[config.mk]
export PLATFORM = asap7
export DESIGN_NAME = echo_pipeline_sequencer
export DESIGN_NICKNAME = d
export VERILOG_FILES = /design/src/rtl/echo_seq_pkg.sv /design/src/rtl/seq_stage_timer.sv /design/src/rtl/echo_pipeline_sequencer.sv
export SDC_FILE = /design/constraint.sdc
export NUM_CORES = 1
export LEC_CHECK = 0
export ABC_CLOCK_PERIOD_IN_PS = 397
export BUFFER_PORTS_ARGS = -buffer_cell BUFx4_ASAP7_75t_R
export CAP_MARGIN = 20
export CORE_AREA = 0.5 0.5 15 16.6
export CORNER = BC
export CTS_CLUSTER_DIAMETER = 10
export DETAILED_ROUTE_END_ITERATION = 7
export DIE_AREA = 0 0 15.5 17.1
export HOLD_SLACK_MARGIN = 8.0
export PLACE_DENSITY = 0.75
export SLEW_MARGIN = 20
export SYNTH_ARGS = -nofsm -noshare
export SYNTH_HDL_FRONTEND = slang
export SYNTH_SLANG_ARGS = --single-unit
[constraint.sdc]
# times in ps, capacitances in fF
create_clock -name clk_operation -period 397 [get_ports clk_operation]
set_input_delay 79.4 -clock clk_operation [delete_from_list [all_inputs] [get_ports clk_operation]]
set_output_delay 79.4 -clock clk_operation [all_outputs]
set_load 5 [all_outputs]
[src/rtl/echo_seq_pkg.sv]
// Shared types and defaults for the echo-cancellation pipeline sequencer.
// Holds the FSM state encoding, default parameter values and mode constants.
// Imported by the sequencer top and by its stage timer.
package echo_seq_pkg;

    localparam int DEF_CNT_W        = 13;
    localparam int DEF_EN_PULSE     = 2;
    localparam int DEF_MIN_WAIT     = 2;
    localparam int DEF_TIMEOUT      = 1500;
    localparam int DEF_WARMUP_LAG   = 2;
    localparam int DEF_WARMUP_ADAPT = 4;

    localparam logic MODE_ADAPT  = 1'b1;
    localparam logic MODE_CANCEL = 1'b0;

    typedef enum logic [2:0] {
        S_IDLE      = 3'd0,
        S_CONV_EN   = 3'd1,
        S_CONV_WAIT = 3'd2,
        S_LAG_EN    = 3'd3,
        S_LAG_WAIT  = 3'd4,
        S_PROC_EN   = 3'd5,
        S_PROC_WAIT = 3'd6,
        S_OUTPUT    = 3'd7
    } state_t;

    // True for the states that wait on a stage's ready
    function automatic logic is_wait_state(input state_t s);
        return (s == S_CONV_WAIT) || (s == S_LAG_WAIT) || (s == S_PROC_WAIT);
    endfunction

endpackage

[src/rtl/seq_stage_timer.sv]
// Cycle counter shared by the enable-pulse and ready-wait states of the sequencer.
// Latency: flags are combinational on the registered count; load restarts at 0 next cycle.
// No backpressure: counts every cycle and saturates at TIMEOUT.
module seq_stage_timer
    import echo_seq_pkg::*;
#(
    parameter int MIN_WAIT = DEF_MIN_WAIT,
    parameter int TIMEOUT  = DEF_TIMEOUT
) (
    input  logic                           clk_operation,
    input  logic                           rst,
    input  logic                           i_load,
    input  logic [$clog2(TIMEOUT+1)-1:0]   i_limit,
    output logic                           o_pulse_done,
    output logic                           o_wait_ok,
    output logic                           o_timed_out
);

    localparam int              TW          = $clog2(TIMEOUT + 1);
    localparam logic [TW-1:0]   LP_MAX      = TW'(TIMEOUT);
    localparam logic [TW:0]     LP_MIN_WAIT = (TW+1)'(MIN_WAIT);
    localparam logic [TW:0]     LP_TIMEOUT  = (TW+1)'(TIMEOUT);

    logic [TW-1:0] r_cnt;
    logic [TW:0]   w_elapsed;

    // Cycles spent in the current state counting the present one, so a
    // decision taken at the edge sees how long the state will have lasted.
    assign w_elapsed    = {1'b0, r_cnt} + (TW+1)'(1);
    assign o_pulse_done = (w_elapsed >= {1'b0, i_limit});
    assign o_wait_ok    = (w_elapsed >= LP_MIN_WAIT);
    assign o_timed_out  = (w_elapsed >= LP_TIMEOUT);

    // Restart on every state change, otherwise count up and hold at the limit
    always_ff @(posedge clk_operation or posedge rst) begin
        if (rst) begin
            r_cnt <= '0;
        end else if (i_load) begin
            r_cnt <= '0;
        end else if (r_cnt != LP_MAX) begin
            r_cnt <= r_cnt + TW'(1);
        end
    end

endmodule

[src/rtl/echo_pipeline_sequencer.sv]
// Per-sample sequencer: conv -> lag -> adapt|cancel -> output handshakes on each tick.
// Latency: enable_out 3*(EN_PULSE+MIN_WAIT) cycles after the tick edge with ready high.
// Ticks arriving while busy are dropped and flagged as overrun; waits bounded by TIMEOUT.
module echo_pipeline_sequencer
    import echo_seq_pkg::*;
#(
    parameter int CNT_W        = DEF_CNT_W,
    parameter int EN_PULSE     = DEF_EN_PULSE,
    parameter int MIN_WAIT     = DEF_MIN_WAIT,
    parameter int TIMEOUT      = DEF_TIMEOUT,
    parameter int WARMUP_LAG   = DEF_WARMUP_LAG,
    parameter int WARMUP_ADAPT = DEF_WARMUP_ADAPT
) (
    input  logic              clk_operation,
    input  logic              rst,
    input  logic [CNT_W-1:0]  sampling_cycle_counter,
    input  logic              adapt_mode,
    input  logic              clear_err,
    input  logic              ready_conv,
    input  logic              ready_lag,
    input  logic              ready_adapt,
    input  logic              ready_cancel,
    input  logic [63:0]       e,
    input  logic [63:0]       signal_without_echo,
    output logic              enable_conv,
    output logic              enable_lag,
    output logic              enable_adapt,
    output logic              enable_cancel,
    output logic              enable_sampling_lag,
    output logic              enable_sampling_adapt,
    output logic              enable_sampling_cancel,
    output logic              enable_out,
    output logic [63:0]       double_out,
    output logic              busy,
    output logic              overrun,
    output logic              timeout_err,
    output logic [31:0]       iteration
);

    localparam int                SC_W          = $clog2(WARMUP_ADAPT + 1);
    localparam int                TW            = $clog2(TIMEOUT + 1);
    localparam logic [SC_W-1:0]   LP_WARM_LAG   = SC_W'(WARMUP_LAG);
    localparam logic [SC_W-1:0]   LP_WARM_ADAPT = SC_W'(WARMUP_ADAPT);
    localparam logic [TW-1:0]     LP_EN_PULSE   = TW'(EN_PULSE);

    state_t            r_state;
    state_t            w_state_nxt;
    logic [CNT_W-1:0]  r_cnt_prev;
    logic              r_mode;
    logic [SC_W-1:0]   r_sample_count;
    logic              r_enable_conv, r_enable_lag, r_enable_adapt, r_enable_cancel;
    logic              r_en_samp_lag, r_en_samp_adapt;
    logic              r_enable_out, r_busy, r_overrun, r_timeout_err;
    logic [63:0]       r_double_out;
    logic [31:0]       r_iteration;

    logic              w_tick, w_load, w_ready_proc, w_timeout_evt;
    logic              w_pulse_done, w_wait_ok, w_timed_out;

    // A tick is the counter landing on zero; a counter parked at zero ticks once
    assign w_tick       = (sampling_cycle_counter == '0) && (r_cnt_prev != '0);
    assign w_ready_proc = (r_mode == MODE_ADAPT) ? ready_adapt : ready_cancel;
    assign w_load       = (w_state_nxt != r_state);
    // Only a wait state that gives up without a qualified ready flags a timeout
    assign w_timeout_evt = is_wait_state(r_state) && (w_state_nxt == S_IDLE);

    seq_stage_timer #(
        .MIN_WAIT (MIN_WAIT),
        .TIMEOUT  (TIMEOUT)
    ) u_timer (
        .clk_operation (clk_operation),
        .rst           (rst),
        .i_load        (w_load),
        .i_limit       (LP_EN_PULSE),
        .o_pulse_done  (w_pulse_done),
        .o_wait_ok     (w_wait_ok),
        .o_timed_out   (w_timed_out)
    );

    // Next-state decision; a qualified ready beats a timeout in the same cycle
    always_comb begin
        w_state_nxt = r_state;
        case (r_state)
            S_IDLE:      if (w_tick) w_state_nxt = S_CONV_EN;
            S_CONV_EN:   if (w_pulse_done) w_state_nxt = S_CONV_WAIT;
            S_CONV_WAIT: if (w_wait_ok && ready_conv) w_state_nxt = S_LAG_EN;
                         else if (w_timed_out) w_state_nxt = S_IDLE;
            S_LAG_EN:    if (w_pulse_done) w_state_nxt = S_LAG_WAIT;
            S_LAG_WAIT:  if (w_wait_ok && ready_lag) w_state_nxt = S_PROC_EN;
                         else if (w_timed_out) w_state_nxt = S_IDLE;
            S_PROC_EN:   if (w_pulse_done) w_state_nxt = S_PROC_WAIT;
            S_PROC_WAIT: if (w_wait_ok && w_ready_proc) w_state_nxt = S_OUTPUT;
                         else if (w_timed_out) w_state_nxt = S_IDLE;
            S_OUTPUT:    w_state_nxt = S_IDLE;
            default:     w_state_nxt = S_IDLE;
        endcase
    end

    // FSM state plus every output, registered from the next state so enables track it
    always_ff @(posedge clk_operation or posedge rst) begin
        if (rst) begin
            r_state         <= S_IDLE;
            r_cnt_prev      <= '0;
            r_mode          <= MODE_CANCEL;
            r_sample_count  <= '0;
            r_enable_conv   <= 1'b0;
            r_enable_lag    <= 1'b0;
            r_enable_adapt  <= 1'b0;
            r_enable_cancel <= 1'b0;
            r_en_samp_lag   <= 1'b0;
            r_en_samp_adapt <= 1'b0;
            r_enable_out    <= 1'b0;
            r_busy          <= 1'b0;
            r_overrun       <= 1'b0;
            r_timeout_err   <= 1'b0;
            r_double_out    <= '0;
            r_iteration     <= '0;
        end else begin
            r_state    <= w_state_nxt;
            r_cnt_prev <= sampling_cycle_counter;

            if (w_tick && (r_state == S_IDLE)) begin
                r_mode <= adapt_mode;
                if (r_sample_count != LP_WARM_ADAPT) begin
                    r_sample_count <= r_sample_count + SC_W'(1);
                end
            end

            r_enable_conv   <= (w_state_nxt == S_CONV_EN);
            r_enable_lag    <= (w_state_nxt == S_LAG_EN);
            r_enable_adapt  <= (w_state_nxt == S_PROC_EN) && (r_mode == MODE_ADAPT);
            r_enable_cancel <= (w_state_nxt == S_PROC_EN) && (r_mode == MODE_CANCEL);
            r_enable_out    <= (w_state_nxt == S_OUTPUT);
            r_busy          <= (w_state_nxt != S_IDLE);

            r_en_samp_lag   <= (r_sample_count >= LP_WARM_LAG);
            r_en_samp_adapt <= (r_sample_count >= LP_WARM_ADAPT);

            if (w_state_nxt == S_OUTPUT) begin
                r_double_out <= (r_mode == MODE_ADAPT) ? e : signal_without_echo;
                if (r_mode == MODE_ADAPT) begin
                    r_iteration <= r_iteration + 32'd1;
                end
            end

            // Setting beats clearing so an event coincident with clear_err is kept
            if (w_tick && (r_state != S_IDLE)) r_overrun <= 1'b1;
            else if (clear_err)                r_overrun <= 1'b0;
            if (w_timeout_evt)                 r_timeout_err <= 1'b1;
            else if (clear_err)                r_timeout_err <= 1'b0;
        end
    end

    assign enable_conv            = r_enable_conv;
    assign enable_lag             = r_enable_lag;
    assign enable_adapt           = r_enable_adapt;
    assign enable_cancel          = r_enable_cancel;
    assign enable_sampling_lag    = r_en_samp_lag;
    assign enable_sampling_cancel = r_en_samp_lag;
    assign enable_sampling_adapt  = r_en_samp_adapt;
    assign enable_out             = r_enable_out;
    assign double_out             = r_double_out;
    assign busy                   = r_busy;
    assign overrun                = r_overrun;
    assign timeout_err            = r_timeout_err;
    assign iteration              = r_iteration;

endmodule

[asap7_excerpts/config.mk]
# Excerpt of asap7/config.mk
# A value set with ?= is a default, which the design's own settings replace.
export DONT_USE_CELLS          = *x1p*_ASAP7* *xp*_ASAP7*
export DONT_USE_CELLS          += SDF* ICG*
export IO_PLACER_H             ?= M4
export IO_PLACER_V             ?= M5
export PLACE_DENSITY ?= 0.60
export MIN_ROUTING_LAYER       ?= M2
export MIN_CLK_ROUTING_LAYER   ?= M4
export MAX_ROUTING_LAYER       ?= M7
[asap7_excerpts/tech.lef]
# Excerpt of asap7/lef/asap7_tech_1x_201209.lef
LAYER M2
  TYPE ROUTING ;
  DIRECTION HORIZONTAL ;
  WIDTH 0.018 ;
  PITCH 0.045 0.036 ;
END M2
LAYER M3
  TYPE ROUTING ;
  DIRECTION VERTICAL ;
  PITCH 0.036 ;
  WIDTH 0.018 ;
END M3
LAYER M4
  TYPE ROUTING ;
  DIRECTION HORIZONTAL ;
  PITCH 0.048 ;
  WIDTH 0.024 ;
END M4
LAYER M5
  TYPE ROUTING ;
  DIRECTION VERTICAL ;
  PITCH 0.048 ;
  WIDTH 0.024 ;
END M5
LAYER M6
  TYPE ROUTING ;
  DIRECTION HORIZONTAL ;
  PITCH 0.064 ;
  WIDTH 0.032 ;
END M6
LAYER M7
  TYPE ROUTING ;
  DIRECTION VERTICAL ;
  PITCH 0.064 ;
  WIDTH 0.032 ;
  TYPE ROUTING ;
  DIRECTION VERTICAL ;
END M7
# Excerpt of asap7/lef/asap7sc7p5t_28_R_1x_220121a.lef
SITE asap7sc7p5t
  CLASS CORE ;
  SIZE 0.054 BY 0.270 ;
END asap7sc7p5t
[asap7_excerpts/setRC.tcl]
# Excerpt of asap7/setRC.tcl
# kohm/um and fF/um, for estimates until the routed wires are extracted.
set_layer_rc -layer M2 -resistance 4.62311E-02 -capacitance 1.84542E-01
set_layer_rc -layer M3 -resistance 3.63251E-02 -capacitance 1.53955E-01
set_layer_rc -layer M4 -resistance 2.03083E-02 -capacitance 1.89434E-01
set_layer_rc -layer M5 -resistance 1.93005E-02 -capacitance 1.71593E-01
set_layer_rc -layer M6 -resistance 1.18619E-02 -capacitance 1.76146E-01
set_layer_rc -layer M7 -resistance 1.25311E-02 -capacitance 1.47030E-01
set_wire_rc -signal -resistance 3.23151E-02 -capacitance 1.73323E-01
set_wire_rc -clock -resistance 5.13971E-02 -capacitance 1.44549E-01
[asap7_excerpts/cells.lib]
/* Parts of the Liberty data used for synthesis and timing (excerpt, values as in the source).
   Cells: for some kinds of gate, the type with the most instances after synthesis of run 1. It also
   covers part of the worst setup path after layout of run 1. Delay tables are given for some arcs
   of that path, cut to the rows and columns near its slews and loads. All files have the units and
   conditions of the first. Other cells, attributes and tables are omitted. */
/* asap7/lib/NLDM/asap7sc7p5t_AO_RVT_FF_nldm_211120.lib.gz */
library (asap7sc7p5t_AO_RVT_FF_nldm_211120) {
  delay_model : table_lookup;
  capacitive_load_unit (1,ff);
  leakage_power_unit : "1pW";
  time_unit : "1ps";
  voltage_unit : "1V";
  input_threshold_pct_fall : 50;
  input_threshold_pct_rise : 50;
  nom_temperature : 0;
  nom_voltage : 0.77;
  output_threshold_pct_fall : 50;
  output_threshold_pct_rise : 50;
  slew_lower_threshold_pct_fall : 10;
  slew_lower_threshold_pct_rise : 10;
  slew_upper_threshold_pct_fall : 90;
  slew_upper_threshold_pct_rise : 90;
  operating_conditions (PVT_0P77V_0C) {
    process : 1;
    temperature : 0;
    voltage : 0.77;
  }
  lu_table_template (delay_template_7x7_x1) {
    variable_1 : input_net_transition;
    variable_2 : total_output_net_capacitance;
  }
  cell (AO211x2_ASAP7_75t_R) {
    area : 0.23328;
    pin (Y) {
      direction : output;
      function : "(A1 * A2) + (B) + (C)";
      max_capacitance : 92.16;
      timing () {
        related_pin : "A1";
        timing_sense : positive_unate;
        timing_type : combinational;
        cell_fall (delay_template_7x7_x1) {
          index_1 ("40, 80");
          index_2 ("11.52, 23.04");
          values ( \
            "35.824, 49.4817", \
            "39.5036, 53.2851" \
          );
        }
      }
    }
    pin (A1) {
      direction : input;
      capacitance : 0.99904;
    }
    pin (A2) {
      direction : input;
      capacitance : 0.946684;
    }
    pin (B) {
      direction : input;
      capacitance : 0.903784;
    }
    pin (C) {
      direction : input;
      capacitance : 0.944065;
    }
  }
  cell (AO21x1_ASAP7_75t_R) {
    area : 0.08748;
    leakage_power () {
      value : 82.0151;
    }
    pin (Y) {
      direction : output;
      function : "(A1 * A2) + (B)";
      max_capacitance : 46.08;
    }
    pin (A1) {
      direction : input;
      capacitance : 0.620008;
    }
    pin (A2) {
      direction : input;
      capacitance : 0.634173;
    }
    pin (B) {
      direction : input;
      capacitance : 0.634463;
    }
  }
}
/* asap7/lib/NLDM/asap7sc7p5t_INVBUF_RVT_FF_nldm_220122.lib.gz */
library (asap7sc7p5t_INVBUF_RVT_FF_nldm_211120) {
  cell (INVx1_ASAP7_75t_R) {
    area : 0.04374;
    leakage_power () {
      value : 32.6162;
    }
    pin (Y) {
      direction : output;
      function : "!A";
      max_capacitance : 46.08;
    }
    pin (A) {
      direction : input;
      capacitance : 0.683716;
    }
  }
}
/* asap7/lib/NLDM/asap7sc7p5t_SIMPLE_RVT_FF_nldm_211120.lib.gz */
library (asap7sc7p5t_SIMPLE_RVT_FF_nldm_250407) {
  lu_table_template (delay_template_7x7) {
    variable_1 : input_net_transition;
    variable_2 : total_output_net_capacitance;
  }
  cell (AND2x2_ASAP7_75t_R) {
    area : 0.08748;
    cell_leakage_power : 91.3895;
    leakage_power () {
      value : 91.3895;
    }
    pin (Y) {
      direction : output;
      function : "(A * B)";
      max_capacitance : 92.16;
    }
    pin (A) {
      direction : input;
      capacitance : 0.565527;
    }
    pin (B) {
      direction : input;
      capacitance : 0.577011;
    }
  }
  cell (NAND2x1_ASAP7_75t_R) {
    area : 0.08748;
    cell_leakage_power : 73.0228;
    leakage_power () {
      value : 73.0228;
    }
    pin (Y) {
      direction : output;
      function : "(!A) + (!B)";
      max_capacitance : 46.08;
    }
    pin (A) {
      direction : input;
      capacitance : 1.07898;
    }
    pin (B) {
      direction : input;
      capacitance : 1.08055;
    }
  }
  cell (NOR3x1_ASAP7_75t_R) {
    area : 0.16038;
    pin (Y) {
      direction : output;
      function : "(!A * !B * !C)";
      max_capacitance : 46.08;
      timing () {
        related_pin : "A";
        timing_sense : negative_unate;
        timing_type : combinational;
        cell_rise (delay_template_7x7) {
          index_1 ("40, 80, 160");
          index_2 ("2.88, 5.76, 11.52, 23.04");
          values ( \
            "20.8781, 30.1026, 45.3081, 75.283", \
            "26.3959, 38.2301, 56.8136, 87.3586", \
            "33.2829, 48.5728, 72.8269, 110.281" \
          );
        }
      }
    }
    pin (A) {
      direction : input;
      capacitance : 1.43523;
    }
    pin (B) {
      direction : input;
      capacitance : 1.39649;
    }
    pin (C) {
      direction : input;
      capacitance : 1.3572;
    }
  }
  cell (OR4x1_ASAP7_75t_R) {
    area : 0.10206;
    pin (Y) {
      direction : output;
      function : "(A) + (B) + (C) + (D)";
      max_capacitance : 46.08;
      timing () {
        related_pin : "A";
        timing_sense : positive_unate;
        timing_type : combinational;
        cell_fall (delay_template_7x7) {
          index_1 ("40, 80");
          index_2 ("5.76, 11.52, 23.04");
          values ( \
            "46.0905, 60.2347, 87.1943", \
            "53.4889, 67.9403, 95.1434" \
          );
        }
      }
    }
    pin (A) {
      direction : input;
      capacitance : 0.65693;
    }
    pin (B) {
      direction : input;
      capacitance : 0.613645;
    }
    pin (C) {
      direction : input;
      capacitance : 0.612334;
    }
    pin (D) {
      direction : input;
      capacitance : 0.630443;
    }
  }
  cell (OR5x1_ASAP7_75t_R) {
    area : 0.11664;
    pin (Y) {
      direction : output;
      function : "(A) + (B) + (C) + (D) + (E)";
      max_capacitance : 46.08;
      timing () {
        related_pin : "E";
        timing_sense : positive_unate;
        timing_type : combinational;
        cell_fall (delay_template_7x7) {
          index_1 ("40, 80");
          index_2 ("1.44, 2.88, 5.76");
          values ( \
            "39.3605, 44.5211, 53.0345", \
            "42.4702, 47.7857, 56.4203" \
          );
        }
      }
    }
    pin (A) {
      direction : input;
      capacitance : 0.56734;
    }
    pin (B) {
      direction : input;
      capacitance : 0.522478;
    }
    pin (C) {
      direction : input;
      capacitance : 0.520474;
    }
    pin (D) {
      direction : input;
      capacitance : 0.52088;
    }
    pin (E) {
      direction : input;
      capacitance : 0.561649;
    }
  }
  cell (XNOR2x1_ASAP7_75t_R) {
    area : 0.17496;
    pin (Y) {
      direction : output;
      function : "(A * B) + (!A * !B)";
      max_capacitance : 46.08;
      timing () {
        related_pin : "B";
        timing_sense : non_unate;
        timing_type : combinational;
        cell_rise (delay_template_7x7) {
          index_1 ("5, 10, 20");
          index_2 ("0.72, 1.44, 2.88");
          values ( \
            "7.48955, 9.42992, 13.1912", \
            "8.69749, 10.626, 14.3929", \
            "10.4827, 12.7339, 16.782" \
          );
        }
      }
    }
    pin (A) {
      direction : input;
      capacitance : 1.68122;
    }
    pin (B) {
      direction : input;
      capacitance : 1.69924;
    }
  }
}
/* asap7/lib/NLDM/asap7sc7p5t_SEQ_RVT_FF_nldm_220123.lib */
library (asap7sc7p5t_SEQ_RVT_FF_nldm_220123) {
  lu_table_template (delay_template_7x7) {
    variable_1 : input_net_transition;
    variable_2 : total_output_net_capacitance;
  }
  cell (DFFASRHQNx1_ASAP7_75t_R) {
    area : 0.37908;
    leakage_power () {
      value : 190.671;
    }
    pin (QN) {
      direction : output;
      function : "IQN";
      max_capacitance : 46.08;
      timing () {
        related_pin : "CLK";
        timing_sense : non_unate;
        timing_type : rising_edge;
        cell_fall (delay_template_7x7) {
          index_1 ("10, 20");
          index_2 ("2.88, 5.76, 11.52");
          values ( \
            "48.2945, 57.9249, 73.4601", \
            "51.0991, 60.73, 76.2625" \
          );
        }
      }
    }
    pin (CLK) {
      direction : input;
      capacitance : 0.503152;
    }
    pin (D) {
      direction : input;
      capacitance : 0.623429;
    }
    pin (RESETN) {
      direction : input;
      capacitance : 0.802909;
    }
    pin (SETN) {
      direction : input;
      capacitance : 1.16446;
    }
    ff (IQN,IQNN) {
      clear : "!SETN";
      clocked_on : "CLK";
      next_state : "!D";
      preset : "!RESETN";
    }
  }
}
-- The excerpt's cells in the synthesized netlist of run 1
- cells by type (cell ; count ; area of all instances (µm²)):
    DFFASRHQNx1 ; 137 ; 51.934
    INVx1 ; 123 ; 5.380
    AND2x2 ; 80 ; 6.998
    NAND2x1 ; 77 ; 6.736
    AO21x1 ; 74 ; 6.474
    OR4x1 ; 20 ; 2.041
    OR5x1 ; 4 ; 0.467
    AO211x2 ; 3 ; 0.700
    XNOR2x1 ; 3 ; 0.525
    NOR3x1 ; 3 ; 0.481
    types not in the excerpt (24) ; 253 ; 26.652
    total ; 777 ; 108.388

-- Slew, load and delay along the final worst setup path of run 1
Loads are pin plus wire capacitance. Wire resistance can move a delay away from a plain table lookup.
- kind: register to register
- launch clock arrival: 62.3 ps
- arc by arc (cell ; timing arc ; edge in and out ; input wire delay (ps) ; input transition (ps) ; load (fF) ; cell delay (ps) ; arrival at the output (ps)):
    DFFASRHQNx1 ; CLK->QN ; rise->fall ; 0.0 ; 13.7 ; 6.66 ; 61.0 ; 123.4
    OR4x1 ; A->Y ; fall->fall ; 0.9 ; 46.6 ; 6.73 ; 49.3 ; 173.6
    NOR3x1 ; A->Y ; fall->rise ; 0.9 ; 41.3 ; 6.48 ; 32.1 ; 206.6
    AOI211x1 ; B->Y ; rise->fall ; 0.2 ; 49.0 ; 3.79 ; 25.6 ; 232.5
    AO211x2 ; A1->Y ; fall->fall ; 0.1 ; 44.4 ; 11.54 ; 35.4 ; 268.0
    OR5x1 ; D->Y ; fall->fall ; 2.0 ; 36.1 ; 6.91 ; 54.9 ; 324.9
    OR5x1 ; E->Y ; fall->fall ; 1.9 ; 44.9 ; 1.76 ; 40.9 ; 367.6
    XNOR2x1 ; B->Y ; fall->rise ; 0.1 ; 17.7 ; 0.71 ; 10.0 ; 377.7
- arrival: 377.8 ps
- data required time: 443.1 ps
- slack: 65.4 ps

==> run_results.csv, run 1 <==
group,metric,value,unit
run_status,status,"completed",
synthesis,synthFlopType,"DFFASRHQNx1",
synthesis,yosysWarnings,1,
die,coreArea,230,sq um
synthesis,avgSynthCellArea,0.139,sq um
worst_setup_path,path_max_fanout,15,
worst_setup_path,arrival,378,ps
clock_tree,hold_buffers,0,
placed_design,portBuffers,255,
routing,wl_per_cell,1.83,microns
die,pin_count,256,
synthesis,synth_area_leaders,"DFFASRHQNx1, OA21x2, AND2x2",
grt,grt_pass1_wl,3750,microns
synthesis,synth_most_common_cell,"DFFASRHQNx1",
cells_and_area,stdcell_count,1279,
cells_and_area,drive_above_1_share,43.6,%
grt,grt_pass1_vias,7821,
cells_and_area,area_growth,35.2,%
routing,drtIter0Drc,141,
power,power.total,2.33,mW
clock_tree,htree_levels,4,
grt,overflow,0,
clock_tree,clkTransAtPathRegs,15,ps
sta,timing.fmax,3020,MHz
sta,tightest_slew,159,ps
clock_tree,postCtsResizedCells,0,
cells_and_area,fillers,1230,
clock_tree,clk_latency,62,ps
synthesis,synth_area_leader_cell,"DFFASRHQNx1",
placed_design,pre_cts_ws,73.6,ps
worst_setup_path,crit_family,"simple AND/OR/NAND/NOR gates",
power,peakVddDrop,5990,uV
worst_setup_path,critical_path_class,"register to register",
worst_setup_path,max_stage_delay,61,ps
synthesis,ys_types,34,
worst_setup_path,cp_slowest_cell,"DFFASRHQNx1",
synthesis,ys_top_cells_by_count,"DFFASRHQNx1, INVx1, AND2x2",
clock_tree,clock_path_buffers,2,
die,num_rows,59,
synthesis,synth_top_area_share,47.9,%
worst_setup_path,cp.required,443,ps
sta,setup_viol,0,
placed_design,place_area,141,sq um
routing,postRouteAntennaNets,0,
cells_and_area,nNetsFinal,1297,
sta,fin_ws,65.4,ps
sta,fin_setup_tns,0,ps
sta,slew_viol_final,0,
synthesis,ys_async_sr_fraction,100,%
die,die-area,265,sq um
power,power_per_cell_area,15900,nW/um^2
die,initial_core_util,47.2,%
power,p_leak,84.2,nW
routing,num_vias,8135,
synthesis,netlist_instances,777,
cells_and_area,fin_util,63.8,%
min_path,min_path_type,"primary input to register",
clock_tree,numCtsBuffers,17,
die,die_h,17.1,microns
routing,drc,0,
placed_design,gp_routability_congestion,0.573,
sta,min_period,332,ps
worst_setup_path,critPathCaptureType,"register",
routing,routed_wirelength,2340,microns
synthesis,synth_area,108,sq um
synthesis,ys_ff_latch,137,
sta,skew,5.27,ps
worst_setup_path,cpMostUsedCell,"OR5x1",
placed_design,dp_hpwl,1780,microns
clock_tree,clock-sinks,137,
sta,timing.hold.ws,20.4,ps
clock_tree,cts_tree,"done",
worst_setup_path,cp_num_buf_inv,0,
synthesis,ys_seq_area_share,47.9,%
routing,drtPass1Iterations,3,
worst_setup_path,path_cells,"OR4x1, NOR3x1, AOI211x1, AO211x2, OR5x1, OR5x1, XNOR2x1",
sta,rsz0062_at_grt,"no",
grt,grt_max_degree,67,
routing,vias_per_cell,6.36,
job,max-cap-violations,0,
clock_tree,cts_root_buffer,"BUFx4",
sta,post-route-period-util,83.5,%
grt,globalRouteTotalUtil,10.8,%
cells_and_area,final_area,147,sq um
sta,hold_violations,0,
sta,slew_headroom,50.5,%
placed_design,dpl.cell_count,1247,
die,die_w,15.5,microns
worst_setup_path,start_kind,"register",
clock_tree,cts_setup_buffers,0,
cells_and_area,diodes,0,
==> layout make-up <==
type / count / area [sq um] / share of cell area, %
tie: 137 / 5.99 / 4.09
clock inverter: 13 / 1.71 / 1.16
sequential: 137 / 51.9 / 35.4
clock buffer: 19 / 3.78 / 2.58
tap: 118 / 3.44 / 2.35
timing repair buffer: 264 / 27.0 / 18.5
multi-input combinational: 468 / 47.3 / 32.2
inverter: 123 / 5.42 / 3.70
==> where the power goes <==
group | leakage (nW) | switching [mW] | internal, mW
Sequential | 15.7 | 0.117 | 0.644
Clock | 4.60 | 0.240 | 0.289
Combinational | 63.9 | 0.512 | 0.531
==> placed cells by master, fill, tap and decap left out, types with 6 or more instances in the layout <==
cell type | netlist | layout
AND3x1 | 7 | 7
OR3x1 | 25 | 25
OR2x2 | 17 | 17
DFFASRHQNx1 | 137 | 137
INVx1 | 123 | 121
AO21x1 | 74 | 73
INVx5 | 0 | 7
AND2x2 | 80 | 80
NOR2x1 | 6 | 6
OA21x2 | 69 | 69
BUFx4 | 0 | 256
AND4x1 | 15 | 15
BUFx10 | 0 | 16
OR4x1 | 20 | 20
OAI21x1 | 12 | 12
NAND2x1 | 77 | 77
TIEHIx1 | 1 | 137
XNOR2x2 | 28 | 28
==> sequential cells by signal, summed over array words and instances (netlist names) <==
name,cells
enable_sampling_cancel,1
enable_out,1
enable_adapt,1
enable_cancel,1
enable_lag,1
double_out,64
enable_sampling_adapt,1
u_timer.r_cnt,11
timeout_err,1
r_state,3
r_mode,1
overrun,1
r_sample_count,3
iteration,32
busy,1
r_cnt_prev,13
enable_conv,1
==> layer usage <==
metal  track usage [%]  wire length (microns)
M2                24.0                    850
M3                22.3                   1180
M4                2.70                    188
M5                3.93                    112
M6                   0                      0
M7                   0                      0
==> logic make-up (layout without fill, tap and decap cells) <==
| group | count (synthesis) | count (layout) | share of synthesized area [%] |
|---|---|---|---|
| and+or+nand+nor | 260 | 260 | 22.0 |
| AOI/OAI and AO/OA | 172 | 172 | 16.3 |
| buffers and inverters | 171 | 419 | 8.45 |
| other | 1 | 137 | 0.0404 |
| DFF | 137 | 137 | 47.9 |
| xor gates and xnor gates | 36 | 36 | 5.37 |
==> worst reg2reg max path, delay by kind of cell, from the launching register on <==
kind / cells / stage delay (ps)
AO/OA/AOI/OAI: 2 / 61
XOR/XNOR: 1 / 10
flip-flops: 1 / 61
AND/OR/NAND/NOR: 4 / 183
==> final timing paths <==
check,startpoint,endpoint,slack (ps),depth (start not counted)
setup / recovery,u_timer.r_cnt[0]$_DFFE_PP0P_,iteration[28]$_DFFE_PP0P_,65,7
hold / removal,sampling_cycle_counter[12],r_cnt_prev[12]$_DFF_PP0_,20,1
setup reg to reg,u_timer.r_cnt[0]$_DFFE_PP0P_,iteration[28]$_DFFE_PP0P_,65,7
hold reg to reg,timeout_err$_DFFE_PP0P_,timeout_err$_DFFE_PP0P_,39,1
max in group asynchronous,rst,double_out[31]$_DFFE_PP0P_,255,3
min in group asynchronous,rst,double_out[45]$_DFFE_PP0P_,47,2
Note: power is estimated with default switching activity, not from simulation.
==> run 2: changes to the inputs <==
--- a/config.mk
+++ b/config.mk
@@ -5,7 +5,7 @@
 export SDC_FILE = /design/constraint.sdc
 export NUM_CORES = 1
 export LEC_CHECK = 0
-export ABC_CLOCK_PERIOD_IN_PS = 397
+export ABC_CLOCK_PERIOD_IN_PS = 330
 export BUFFER_PORTS_ARGS = -buffer_cell BUFx4_ASAP7_75t_R
 export CAP_MARGIN = 20
 export CORE_AREA = 0.5 0.5 15 16.6
==> constraint.sdc (replaced) <==
# times in ps, capacitances in fF
create_clock -name clk_operation -period 330 [get_ports clk_operation]
set_input_delay 66 -clock clk_operation [delete_from_list [all_inputs] [get_ports clk_operation]]
set_output_delay 66 -clock clk_operation [all_outputs]
set_load 5 [all_outputs]
==> run_results.csv, run 2 (synthesis gave the netlist of run 1 again) <==
group,metric,value,unit
grt,grt_max_degree,67,
clock_tree,clk_latency,63,ps
placed_design,pre_cts_ws,23.2,ps
worst_setup_path,cp_num_cells,7,
die,die_w,15.5,microns
cells_and_area,stdcell_count,1304,
routing,drc,0,
sta,rsz0062_at_grt,"no",
power,p_leak,86.7,nW
clock_tree,cts_tree,"done",
sta,setup_viol,0,
die,die-area,265,sq um
clock_tree,numCtsBuffers,17,
die,die_h,17.1,microns
cells_and_area,fin_util,64.8,%
worst_setup_path,critical_path_class,"register to register",
worst_setup_path,cp_slowest_cell,"DFFASRHQNx1",
worst_setup_path,arrival,359,ps
sta,fin_ws,17.4,ps
sta,min_period,313,ps
cells_and_area,area_growth,37.4,%
clock_tree,cts_root_buffer,"BUFx4",
sta,timing.fmax,3200,MHz
worst_setup_path,critical_path.startpoint,"u_timer.r_cnt[0]$_DFFE_PP0P_",
power,power.total,2.83,mW
sta,hold_violations,0,
sta,tightest_slew,136,ps
routing,wl_per_cell,1.83,microns
run_status,status,"completed",
clock_tree,htree_levels,4,
min_path,min_path_type,"primary input to register",
worst_setup_path,path_max_fanout,8,
worst_setup_path,crit_family,"simple AND/OR/NAND/NOR gates",
die,initial_core_util,47.2,%
sta,fin_setup_tns,0,ps
cells_and_area,layout_commonest_cell,"BUFx4",
cells_and_area,fillers,1265,
routing,wl_m2,858,microns
clock_tree,clock_path_buffers,2,
worst_setup_path,cp_num_buf_inv,0,
routing,wl_m4,213,microns
power,power_per_cell_area,19000,nW/um^2
die,coreArea,230,sq um
worst_setup_path,cpMostUsedCell,"OR5x1",
cells_and_area,layout_common_cells,"BUFx4, DFFASRHQNx1, TIEHIx1, INVx1, AND2x2",
clock_tree,clkTransAtPathRegs,13,ps
routing,routed_wirelength,2390,microns
routing,dr_wl_m3,1200,microns
routing,num_vias,8261,
placed_design,gp_routability_congestion,0.568,
worst_setup_path,r2r_slack,17,ps
die,pin_count,256,
worst_setup_path,max_stage_delay,62,ps
worst_setup_path,reg2reg_depth,7,
sta,slew_viol_final,0,
placed_design,portBuffers,255,
cells_and_area,drive_above_1_share,44.8,%
routing,postRouteAntennaNets,0,
die,num_rows,59,
sta,slew_headroom,57.3,%
routing,drtIter0Drc,131,
job,max-cap-violations,0,
worst_setup_path,timing.rr.start,"u_timer.r_cnt[0]$_DFFE_PP0P_",
worst_setup_path,cp.required,377,ps
placed_design,dp_hpwl,1780,microns
clock_tree,postCtsResizedCells,0,
grt,overflow,0,
grt,grt_pass1_vias,7861,
routing,vias_per_cell,6.34,
clock_tree,clock-sinks,137,
worst_setup_path,reg2reg_to,"iteration[28]$_DFFE_PP0P_",
power,peakVddDrop,7410,uV
sta,post-route-period-util,94.7,%
worst_setup_path,path_cells,"OR5x1, NAND2x1, AOI211x1, AO211x2, OR5x1, OR5x1, XNOR2x1",
worst_setup_path,endpoint,"iteration[28]$_DFFE_PP0P_",
cells_and_area,diodes,0,
grt,grt_pass1_wl,3850,microns
placed_design,dpl.cell_count,1259,
worst_setup_path,critPathCaptureType,"register",
cells_and_area,nNetsFinal,1322,
worst_setup_path,start_kind,"register",
cells_and_area,largest_register_ff_count,64,
sta,skew,4.80,ps
routing,drtPass1Iterations,3,
grt,globalRouteTotalUtil,11.1,%
## run 2: report_power, final
part / internal [mW] / switching (mW) / leakage (nW)
clock network: 0.341 / 0.293 / 4.53
logic: 0.655 / 0.642 / 66.4
registers: 0.775 / 0.120 / 15.7
total: 1.77 / 1.05 / 86.7
## run 2: repair_timing
item	4_1_cts	5_1_grt
setup buffers	0	0
hold buffers	13	0
hold endpoints to repair	13	0
## run 2: per-layer routing
layer	vias up	GRT usage, %	part of all wire [%]
M7	-	0	0
M6	0	0	0
M5	0	3.91	4.7
M4	179	3.08	8.9
M3	499	22.6	50
M2	4436	25.1	36
M1	3147	-	-
## run 2: area by class of cell
cell class / instances / area [sq um] / share of cell area, %
timing repair buffer: 289 / 29.2 / 19.6
inverter: 123 / 5.42 / 3.64
sequential: 137 / 51.9 / 34.9
multi-input combinational: 468 / 47.3 / 31.7
tie: 137 / 5.99 / 4.02
clock buffer: 19 / 3.72 / 2.50
clock inverter: 13 / 1.91 / 1.28
tap: 118 / 3.44 / 2.31
## run 2: how the worst min path moves through the flow
stage / cells after the start / start / endpoint
floorplan: 1 / r_sample_count[2]$_DFFE_PP0P_ / enable_sampling_cancel$_DFF_PP0_
global placement: 1 / r_sample_count[2]$_DFFE_PP0P_ / enable_sampling_cancel$_DFF_PP0_
detailed placement: 1 / r_sample_count[2]$_DFFE_PP0P_ / enable_sampling_cancel$_DFF_PP0_
CTS: 2 / clear_err / timeout_err$_DFFE_PP0P_
global route: 2 / clear_err / timeout_err$_DFFE_PP0P_
finish: 2 / clear_err / timeout_err$_DFFE_PP0P_
## run 2: per-stage QoR
step	hold WS [ps]	cell area (sq um)
final	14.1	149
after global routing	10.5	149
after CTS	11.4	149
after detailed placement	38.1	142
after global placement	38.1	142
after floorplan	36.5	114
==> run 3: changes to the inputs <==
--- a/config.mk
+++ b/config.mk
@@ -5,14 +5,15 @@
 export SDC_FILE = /design/constraint.sdc
 export NUM_CORES = 1
 export LEC_CHECK = 0
+export ABC_AREA = 1
 export ABC_CLOCK_PERIOD_IN_PS = 330
 export BUFFER_PORTS_ARGS = -buffer_cell BUFx4_ASAP7_75t_R
 export CAP_MARGIN = 20
-export CORE_AREA = 0.5 0.5 15 16.6
+export CORE_AREA = 0.5 0.5 15.2 16.9
 export CORNER = BC
 export CTS_CLUSTER_DIAMETER = 10
 export DETAILED_ROUTE_END_ITERATION = 7
-export DIE_AREA = 0 0 15.5 17.1
+export DIE_AREA = 0 0 15.7 17.4
 export HOLD_SLACK_MARGIN = 8.0
 export PLACE_DENSITY = 0.75
 export SLEW_MARGIN = 20
==> run_results.csv, run 3 <==
group,metric,value,unit
grt,grt_pass1_wl,3760,microns
sta,rsz0062_at_grt,"no",
cells_and_area,largest_register_ff_count,64,
placed_design,gp_routability_congestion,0.559,
routing,routed_wirelength,2380,microns
power,power.internal,1.85,mW
sta,skew,4.41,ps
routing,num_vias,8442,
clock_tree,postCtsResizedCells,0,
power,power_switching,1.20,mW
clock_tree,cts_root_buffer,"BUFx4",
worst_setup_path,critical_path_class,"register to register",
grt,grt_max_degree,73,
sta,fin_setup_tns,0,ps
routing,postRouteAntennaNets,0,
synthesis,synth_area,112,sq um
power,seq_power_share,30.8,%
cells_and_area,area_growth,36.0,%
die,pin_count,256,
grt,globalRouteTotalUtil,10.6,%
sta,slew_viol_final,0,
power,p_leak,87.9,nW
clock_tree,clk_latency,63,ps
grt,grt_pass1_vias,7887,
power,power_per_cell_area,20000,nW/um^2
cells_and_area,fin_util,64.5,%
synthesis,synth_area_leaders,"DFFASRHQNx1, AO21x1, NOR2x1",
routing,drc,0,
sta,fin_ws,5.14,ps
grt,busiest_layer,"M2",
die,die-area,273,sq um
synthesis,synth_most_common_cell,"AO21x1",
sta,hold_violations,0,
clock_tree,htree_levels,4,
sta,setup_viol,0,
worst_setup_path,path_max_fanout,28,
sta,tightest_slew,150,ps
synthesis,synthFlopType,"DFFASRHQNx1",
grt,use_m3,20.5,%
routing,drtIter0Drc,169,
synthesis,netlist_instances,827,
sta,timing.fmax,3080,MHz
die,die_w,15.7,microns
cells_and_area,layout_commonest_cell,"BUFx4",
worst_setup_path,critPathCaptureType,"register",
synthesis,ys_types,32,
grt,grt_use_m4,3.74,%
clock_tree,numCtsBuffers,17,
synthesis,avgSynthCellArea,0.136,sq um
clock_tree,cts_tree,"done",
cells_and_area,final_area,153,sq um
cells_and_area,drive_above_1_share,36.5,%
synthesis,synth_top_area_share,46.2,%
sta,min_period,325,ps
job,max-cap-violations,0,
placed_design,portBuffers,255,
synthesis,synth_area_leader_cell,"DFFASRHQNx1",
grt,grt_use_m2,24.9,%
cells_and_area,layout_common_cells,"BUFx4, AO21x1, DFFASRHQNx1, TIEHIx1, INVx1",
worst_setup_path,start_kind,"register",
placed_design,dp_hpwl,1770,microns
worst_setup_path,arrival,370,ps
cells_and_area,nNetsFinal,1381,
clock_tree,clock-sinks,137,
sta,slew_headroom,53.2,%
die,initial_core_util,47.4,%
power,peakVddDrop,6790,uV
clock_tree,clock_path_buffers,2,
synthesis,ys_seq_area_share,46.2,%
die,num_rows,60,
routing,wl_per_cell,1.74,microns
die,die_h,17.4,microns
placed_design,place_area,147,sq um
synthesis,ys_top_cells_by_count,"AO21x1, DFFASRHQNx1, INVx1",
power,switching_share,39.4,%
grt,overflow,0,
routing,drtPass1Iterations,3,
worst_setup_path,cp.required,376,ps
power,clkPwrFrac,20.3,%
placed_design,pre_cts_ws,20.3,ps
sta,post-route-period-util,98.4,%
worst_setup_path,r2r_slack,5,ps
clock_tree,clkTransAtPathRegs,13,ps
cells_and_area,diodes,0,
power,pwr-share-comb,48.9,%
run_status,status,"completed",
die,coreArea,237,sq um
synthesis,ys_async_sr_fraction,100,%
min_path,min_path_type,"primary input to register",
synthesis,ys_ff_latch,137,
routing,vias_per_cell,6.18,
synthesis,yosysWarnings,1,
==> run 3: cell count changes in the layout (fill, tap and decap cells not counted), moves of 28 or more <==
cell,previous run,this run
NOR2x1,6,94
AO21x1,73,151
OA21x2,69,4
NAND2x1,77,38
XOR2x2,5,36
XNOR2x2,28,0
==> run 3: power groups by stage <==
stage	Combinational (mW)	Clock [mW]	Sequential, mW
final	1.50	0.619	0.940
after global routing	1.55	0.646	0.952
after CTS	1.44	0.626	0.942
after detailed placement	1.43	0	0.954
after floorplan	1.06	0	0.944
after global placement	1.43	0	0.951
==> run 3: cell families after synthesis <==
| family | after synthesis | synth area share (%) |
|---|---|---|
| AND/OR/NAND/NOR | 299 | 25.9 |
| AO/OA/AOI/OAI | 179 | 14.7 |
| buffers and inverters | 175 | 8.11 |
| flip-flops | 137 | 46.2 |
| XOR/XNOR | 36 | 5.14 |
| other | 1 | 0.0389 |
==> run 3: layout make-up <==
cell class	count	area [sq um]
Tie cell	137	5.99
Tap cell	120	3.50
Sequential cell	137	51.9
Clock buffer	21	3.86
Timing Repair Buffer	287	29.1
Fill cell	1346	84.2
Inverter	138	6.11
Clock inverter	11	1.05
Multi-Input combinational cell	514	51.3
==> run 3: worst paths after layout <==
kind	from	to	depth (start not counted)
max reg2reg	u_timer.r_cnt[0]$_DFFE_PP0P_	double_out[14]$_DFFE_PP0P_	12
min in group asynchronous	rst	iteration[9]$_DFFE_PP0P_	2
max in group asynchronous	rst	double_out[23]$_DFFE_PP0P_	3
min reg2reg	r_sample_count[1]$_DFFE_PP0P_	enable_sampling_cancel$_DFF_PP0_	1
min	sampling_cycle_counter[1]	r_cnt_prev[1]$_DFF_PP0_	2
max	u_timer.r_cnt[0]$_DFFE_PP0P_	double_out[14]$_DFFE_PP0P_	12
==> run 3: layer usage <==
| metal | share of wire (%) | wire length (microns) |
|---|---|---|
| M7 | 0 | 0 |
| M6 | 0 | 0 |
| M5 | 4.0 | 94 |
| M4 | 12 | 282 |
| M3 | 48 | 1130 |
| M2 | 37 | 868 |
==> run 3: stage by stage <==
step                      hold WS [ps]  power (mW)  instances
after floorplan                   38.5        2.00        963
after global placement            39.9        2.38       1316
after detailed placement          39.8        2.39       1316
after CTS                         8.04        3.01       1360
after global routing              16.1        3.15       1365
final                             19.3        3.05       1365
==> run 3: timing repair <==
item                                    in CTS  in global routing
endpoints found under the setup margin       0                  1
endpoints found under the hold margin       12                  1
hold buffers                                12                  1
setup buffers                                0                  4
==> run 3: worst max-delay path, stage by stage (launching register included) <==
cell and delay [ps]:
DFFASRHQNx1 53, NOR2x2 19, NAND2x2 21, NOR2x1 20, XOR2x2 30, AND3x1 21, NAND3x1 14, NOR2x2 17
NOR2x2 11, BUFx6f 19, BUFx6f 29, NOR2x1 12, AO21x1 13
